**src/rtl/btn_conditioner.sv**
```systemverilog
// Multi-channel button conditioner: 2-FF sync, polarity, debounce, edge/long/repeat strobes.
// Latency: 2 + DB_CYCLES cycles from input edge to btn_level/btn_press; strobes are 1 cycle.
// No backpressure: strobes are fire-and-forget and must be consumed in the cycle they assert.
module btn_conditioner #(
    parameter int              N_CH          = 8,
    parameter int              DB_CYCLES     = 2_000_000,
    parameter int              LONG_CYCLES   = 100_000_000,
    parameter int              REPEAT_CYCLES = 20_000_000,
    parameter logic [N_CH-1:0] INVERT        = '0
) (
    input  logic            clk,
    input  logic            rst_n,
    input  logic [N_CH-1:0] btn_in,
    output logic [N_CH-1:0] btn_level,
    output logic [N_CH-1:0] btn_press,
    output logic [N_CH-1:0] btn_release,
    output logic [N_CH-1:0] btn_long,
    output logic [N_CH-1:0] btn_repeat,
    output logic            any_active
);

    localparam int DBW = $clog2(DB_CYCLES + 1);
    localparam int HW  = (LONG_CYCLES > 1) ? $clog2(LONG_CYCLES) : 1;
    localparam int RW  = (REPEAT_CYCLES > 0) ? $clog2(REPEAT_CYCLES + 1) : 1;

    localparam logic [DBW-1:0] DB_LAST   = DBW'(DB_CYCLES - 1);
    localparam logic [HW-1:0]  HOLD_LAST = HW'(LONG_CYCLES - 1);
    localparam logic [RW-1:0]  REP_LAST  = RW'((REPEAT_CYCLES > 0) ? REPEAT_CYCLES - 1 : 0);

    typedef enum logic [1:0] {
        ST_IDLE,
        ST_HOLD,
        ST_REPEAT,
        ST_LATCHED
    } hold_st_e;

    logic [N_CH-1:0] sync1_q, sync1_d;
    logic [N_CH-1:0] sync2_q, sync2_d;
    logic [N_CH-1:0] level_q, level_d;
    logic [N_CH-1:0] press_q, press_d;
    logic [N_CH-1:0] release_q, release_d;
    logic [N_CH-1:0] long_q, long_d;
    logic [N_CH-1:0] repeat_q, repeat_d;
    logic [DBW-1:0]  db_cnt_q [N_CH];
    logic [DBW-1:0]  db_cnt_d [N_CH];
    logic [HW-1:0]   hold_cnt_q [N_CH];
    logic [HW-1:0]   hold_cnt_d [N_CH];
    logic [RW-1:0]   rep_cnt_q [N_CH];
    logic [RW-1:0]   rep_cnt_d [N_CH];
    hold_st_e        st_q [N_CH];
    hold_st_e        st_d [N_CH];

    logic [N_CH-1:0] s;
    logic [N_CH-1:0] upd;

    always_comb begin
        sync1_d   = btn_in;
        sync2_d   = sync1_q;
        s         = sync2_q ^ INVERT;
        level_d   = level_q;
        press_d   = '0;
        release_d = '0;
        long_d    = '0;
        repeat_d  = '0;
        upd       = '0;
        for (int i = 0; i < N_CH; i++) begin
            db_cnt_d[i]   = db_cnt_q[i];
            hold_cnt_d[i] = hold_cnt_q[i];
            rep_cnt_d[i]  = rep_cnt_q[i];
            st_d[i]       = st_q[i];

            // Debounce: any matching sample restarts the run of mismatches.
            if (s[i] == level_q[i]) begin
                db_cnt_d[i] = '0;
            end else if (db_cnt_q[i] == DB_LAST) begin
                upd[i]       = 1'b1;
                level_d[i]   = s[i];
                db_cnt_d[i]  = '0;
                press_d[i]   = s[i];
                release_d[i] = ~s[i];
            end else begin
                db_cnt_d[i] = db_cnt_q[i] + 1'b1;
            end

            case (st_q[i])
                ST_IDLE: begin
                    if (upd[i] && s[i]) begin
                        st_d[i]       = ST_HOLD;
                        hold_cnt_d[i] = '0;
                        rep_cnt_d[i]  = '0;
                    end
                end
                ST_HOLD: begin
                    if (hold_cnt_q[i] == HOLD_LAST) begin
                        long_d[i]    = 1'b1;
                        rep_cnt_d[i] = '0;
                        st_d[i]      = (REPEAT_CYCLES > 0) ? ST_REPEAT : ST_LATCHED;
                    end else begin
                        hold_cnt_d[i] = hold_cnt_q[i] + 1'b1;
                    end
                end
                ST_REPEAT: begin
                    if (rep_cnt_q[i] == REP_LAST) begin
                        repeat_d[i]  = 1'b1;
                        rep_cnt_d[i] = '0;
                    end else begin
                        rep_cnt_d[i] = rep_cnt_q[i] + 1'b1;
                    end
                end
                ST_LATCHED: ;
                default: st_d[i] = ST_IDLE;
            endcase

            // A release on the same edge as a threshold suppresses long/repeat.
            if (upd[i] && !s[i]) begin
                st_d[i]       = ST_IDLE;
                hold_cnt_d[i] = '0;
                rep_cnt_d[i]  = '0;
                long_d[i]     = 1'b0;
                repeat_d[i]   = 1'b0;
            end
        end
    end

    always_ff @(posedge clk or negedge rst_n) begin
        if (!rst_n) begin
            sync1_q   <= INVERT;
            sync2_q   <= INVERT;
            level_q   <= '0;
            press_q   <= '0;
            release_q <= '0;
            long_q    <= '0;
            repeat_q  <= '0;
            for (int i = 0; i < N_CH; i++) begin
                db_cnt_q[i]   <= '0;
                hold_cnt_q[i] <= '0;
                rep_cnt_q[i]  <= '0;
                st_q[i]       <= ST_IDLE;
            end
        end else begin
            sync1_q   <= sync1_d;
            sync2_q   <= sync2_d;
            level_q   <= level_d;
            press_q   <= press_d;
            release_q <= release_d;
            long_q    <= long_d;
            repeat_q  <= repeat_d;
            for (int i = 0; i < N_CH; i++) begin
                db_cnt_q[i]   <= db_cnt_d[i];
                hold_cnt_q[i] <= hold_cnt_d[i];
                rep_cnt_q[i]  <= rep_cnt_d[i];
                st_q[i]       <= st_d[i];
            end
        end
    end

    assign btn_level   = level_q;
    assign btn_press   = press_q;
    assign btn_release = release_q;
    assign btn_long    = long_q;
    assign btn_repeat  = repeat_q;
    assign any_active  = |level_q;

endmodule

```
**config.mk**
```make
export PLATFORM = ihp-sg13g2
export DESIGN_NAME = btn_conditioner
export DESIGN_NICKNAME = d
export VERILOG_FILES = /design/src/rtl/btn_conditioner.sv
export SDC_FILE = /design/constraint.sdc
export NUM_CORES = 2
export LEC_CHECK = 0
export ABC_CLOCK_PERIOD_IN_PS = 2100
export BUFFER_PORTS_ARGS = -buffer_cell sg13g2_buf_2
export CORE_AREA = 25 25 434 437
export DETAILED_ROUTE_END_ITERATION = 7
export DIE_AREA = 0 0 459 462
export GPL_ROUTABILITY_DRIVEN = 1
export PLACE_DENSITY = 0.6
export SKIP_CTS_REPAIR_TIMING = 1
export SLEW_MARGIN = 10
export SYNTH_ARGS = -nofsm -noshare
export SYNTH_HDL_FRONTEND = slang
export SYNTH_SLANG_ARGS = --single-unit
export TNS_END_PERCENT = 30
```
**constraint.sdc**
```tcl
create_clock -name clk -period 2.1 [get_ports clk]
set_clock_uncertainty 0.2 [all_clocks]
set_input_delay 0.105 -clock clk [delete_from_list [all_inputs] [get_ports clk]]
set_output_delay 0.105 -clock clk [all_outputs]
set_load 0.02 [all_outputs]
```
==> flow_summary.json <==
{
  "outcome": "finished, violations left",
  "violations": "negative hold slack, max-fanout violations",
  "clock_sinks": 656,
  "min_to": "s[6]",
  "ys_top_cells_by_area": "dfrbpq_1 48%, nor2_1 6.0%, o21ai_1 4.7%",
  "grt_pass1_wl_um": 167100,
  "seq_area_frac_synth_pct": 48.43,
  "final_antenna_net_count": 0,
  "start_kind": "flip-flop",
  "ff2ff_setup_slack_ps": 120,
  "drtPass1Iterations": 5,
  "crit_buf_inv": 0,
  "clock_path_buffers": 3,
  "ys_warn_count": 1,
  "core_region_area_um2": 166800,
  "slew_violations": 0,
  "critical-path-top-delay-family": "simple AND/OR/NAND/NOR gates",
  "pin_count": 51,
  "final_common_cell": "dfrbpq_1",
  "place_inst": 4034,
  "cp_max_fo": 7,
  "drt_wl_total_um": 101500,
  "hold_class": "reg2reg",
  "setup_viol": 0,
  "vias_per_cell": 6.438,
  "r2r-start": "hold_cnt_q[189]",
  "antenna_cells": 0,
  "start_util_pct": 39.79,
  "root_buffer": "buf_16",
  "clk_latency_ps": 370,
  "syn_nets": 4240,
  "syn_to_final_growth_pct": 5.442,
  "h-tree-depth": 4,
  "rsz0062_at_grt": "true",
  "cts_tree": "done",
  "worst_hold_slack_ps": -8.880,
  "nets": 4175,
  "die_h_um": 462,
  "vdd_drop_max_mv": 8.174,
  "drc_errors": 0,
  "critPathCaptureType": "flip-flop",
  "dieWidth_um": 459,
  "wl_metal3_um": 45910,
  "max_freq_mhz": 504.2,
  "wire_per_inst_um": 24.30,
  "track_usage_pct": 6.151,
  "cap_violations": 0,
  "placementRows": 108,
  "leakage_nw": 6401,
  "dp_hpwl_um": 73240,
  "slowest_delay_ps": 340,
  "fanout_violations": 1,
  "wl_metal2_um": 54420,
  "ys_ff_latch": 656,
  "worst_path_most_repeated_cell": "a21o_1",
  "grt_max_degree": 17,
  "finalCritPeriodShare_pct": 94.45,
  "synth.top_cell.area_share_pct": 48.43,
  "r2r_cells": 7,
  "post-route-min-period_ps": 1983,
  "synth.avg_cell_area_um2": 15.69,
  "pwr_density_cell_nw_per_um2": 414.5,
  "final_cell_mix": "656 x dfrbpq_1, 545 x nor2_1, 346 x o21ai_1, 308 x buf_1, 280 x nand2_1",
  "synth_top_area_cell": "dfrbpq_1",
  "port_buffers": 50,
  "min_path_cells": 0,
  "worst_slack_ps": 116.6,
  "dieArea_um2": 212100,
  "tap_cells": 0,
  "synth_cell_type_count": 39,
  "gp_congestion": 0.4647,
  "cts_buffers": 99,
  "seqCellArea_um2": 32140,
  "drt-initial-drc-count": 1296,
  "clk_pin_slew_worst_paths_ps": 30,
  "syn_inst": 4230,
  "crit_path_cell_trace": "and4_1 > nand4_1 > nor4_1 > and2_1 > nand3_1 > a21o_1 > a21o_1",
  "multi_input_area_um2": 28350,
  "relSlewSlack_pct": 80.46,
  "synth_area_um2": 66350,
  "dp_slack_ps": 92.09,
  "post-route-util_pct": 41.96,
  "vias": 26890,
  "grt_overflow": 0,
  "crit_type": "reg2reg",
  "wl_metal4_um": 1185,
  "crit_slowest_cell": "nor4_1",
  "worst_pin_slew_ps": 489.8,
  "grt_pass1_vias": 27470,
  "worst_ep_required_time_ps": 2120,
  "cp.arrival_ps": 2000,
  "hold_viol": 2,
  "antenna_found_initial": 0,
  "r2r-end": "hold_cnt_q[215]",
  "worstHoldStart": "sync1_q[6]",
  "nFillCells": 10020,
  "power.total_mw": 29.00,
  "drive_gt1_share_pct": 6.512,
  "final_cells": 4177
}
## metal layers
layer	GRT usage [%]	vias to the layer above	part of all wire, %
Metal2	14.70	12180	54
Metal5	0	-	0
Metal1	-	14440	-
Metal3	10.27	269	45
Metal4	0	0	1.2
## synthesized netlist by cell type, drive strengths merged
cell / number
xnor2: 154
nor2b: 77
nand4: 176
or3: 51
and4: 72
a22oi: 11
or2: 39
nor4: 101
or4: 17
buf: 596
xor2: 175
mux2: 16
inv: 131
a21oi: 174
nand3: 217
nand2b: 68
and3: 44
dfrbpq: 656
nor3: 96
a221oi: 7
a21o: 57
nand2: 282
nand3b: 34
o21ai: 346
and2: 79
nor2: 554
## through the flow
stage / cell area (um2) / setup TNS, ps
global route: 69970 / -16.41
detailed placement: 64360 / 0
CTS: 69480 / 0
floorplan: 66350 / 0
global placement: 64360 / 0
finish: 69970 / 0
## flip-flops by register name (all words and copies together) (netlist names)
name and cells:
btn_long 8, db_cnt_q 168, btn_level 8, btn_press 8, hold_cnt_q 216, st_q 16
sync1_q 8, rep_cnt_q 200, s 8, btn_repeat 8, btn_release 8
## kinds of logic after synthesis
logic type	count (synthesis)	share of synthesized area (%)
DFF	656	48.43
xor gates and xnor gates	329	7.197
and+or+nand+nor	1907	26.39
AOI/OAI and AO/OA	595	8.558
muxes	16	0.4375
buffers and inverters	727	8.985
## worst max path at each step
stage / startpoint / to / slack [ps] / depth (start not counted)
global route: db_cnt_q[2] / hold_cnt_q[18] / -7 / 9
finish: hold_cnt_q[189] / hold_cnt_q[215] / 120 / 7
detailed placement: db_cnt_q[2] / hold_cnt_q[18] / 90 / 10
floorplan: db_cnt_q[112] / hold_cnt_q[142] / 210 / 11
CTS: db_cnt_q[36] / hold_cnt_q[49] / 70 / 8
global placement: hold_cnt_q[21] / hold_cnt_q[18] / 70 / 9
## layout make-up
class,count,area share [%]
clock buffers,113,7.326
multi-input cells,2847,40.52
inverters,131,1.037
flip-flops and latches,656,45.93
repair buffers,430,5.189
## where the power goes
part / switching, mW / internal (mW) / total [mW]
logic: 0.235 / 0.105 / 0.341
clock network: 3.85 / 7.80 / 11.7
registers: 0.0309 / 17.0 / 17.0
Note: power is estimated with default switching activity, not from simulation.
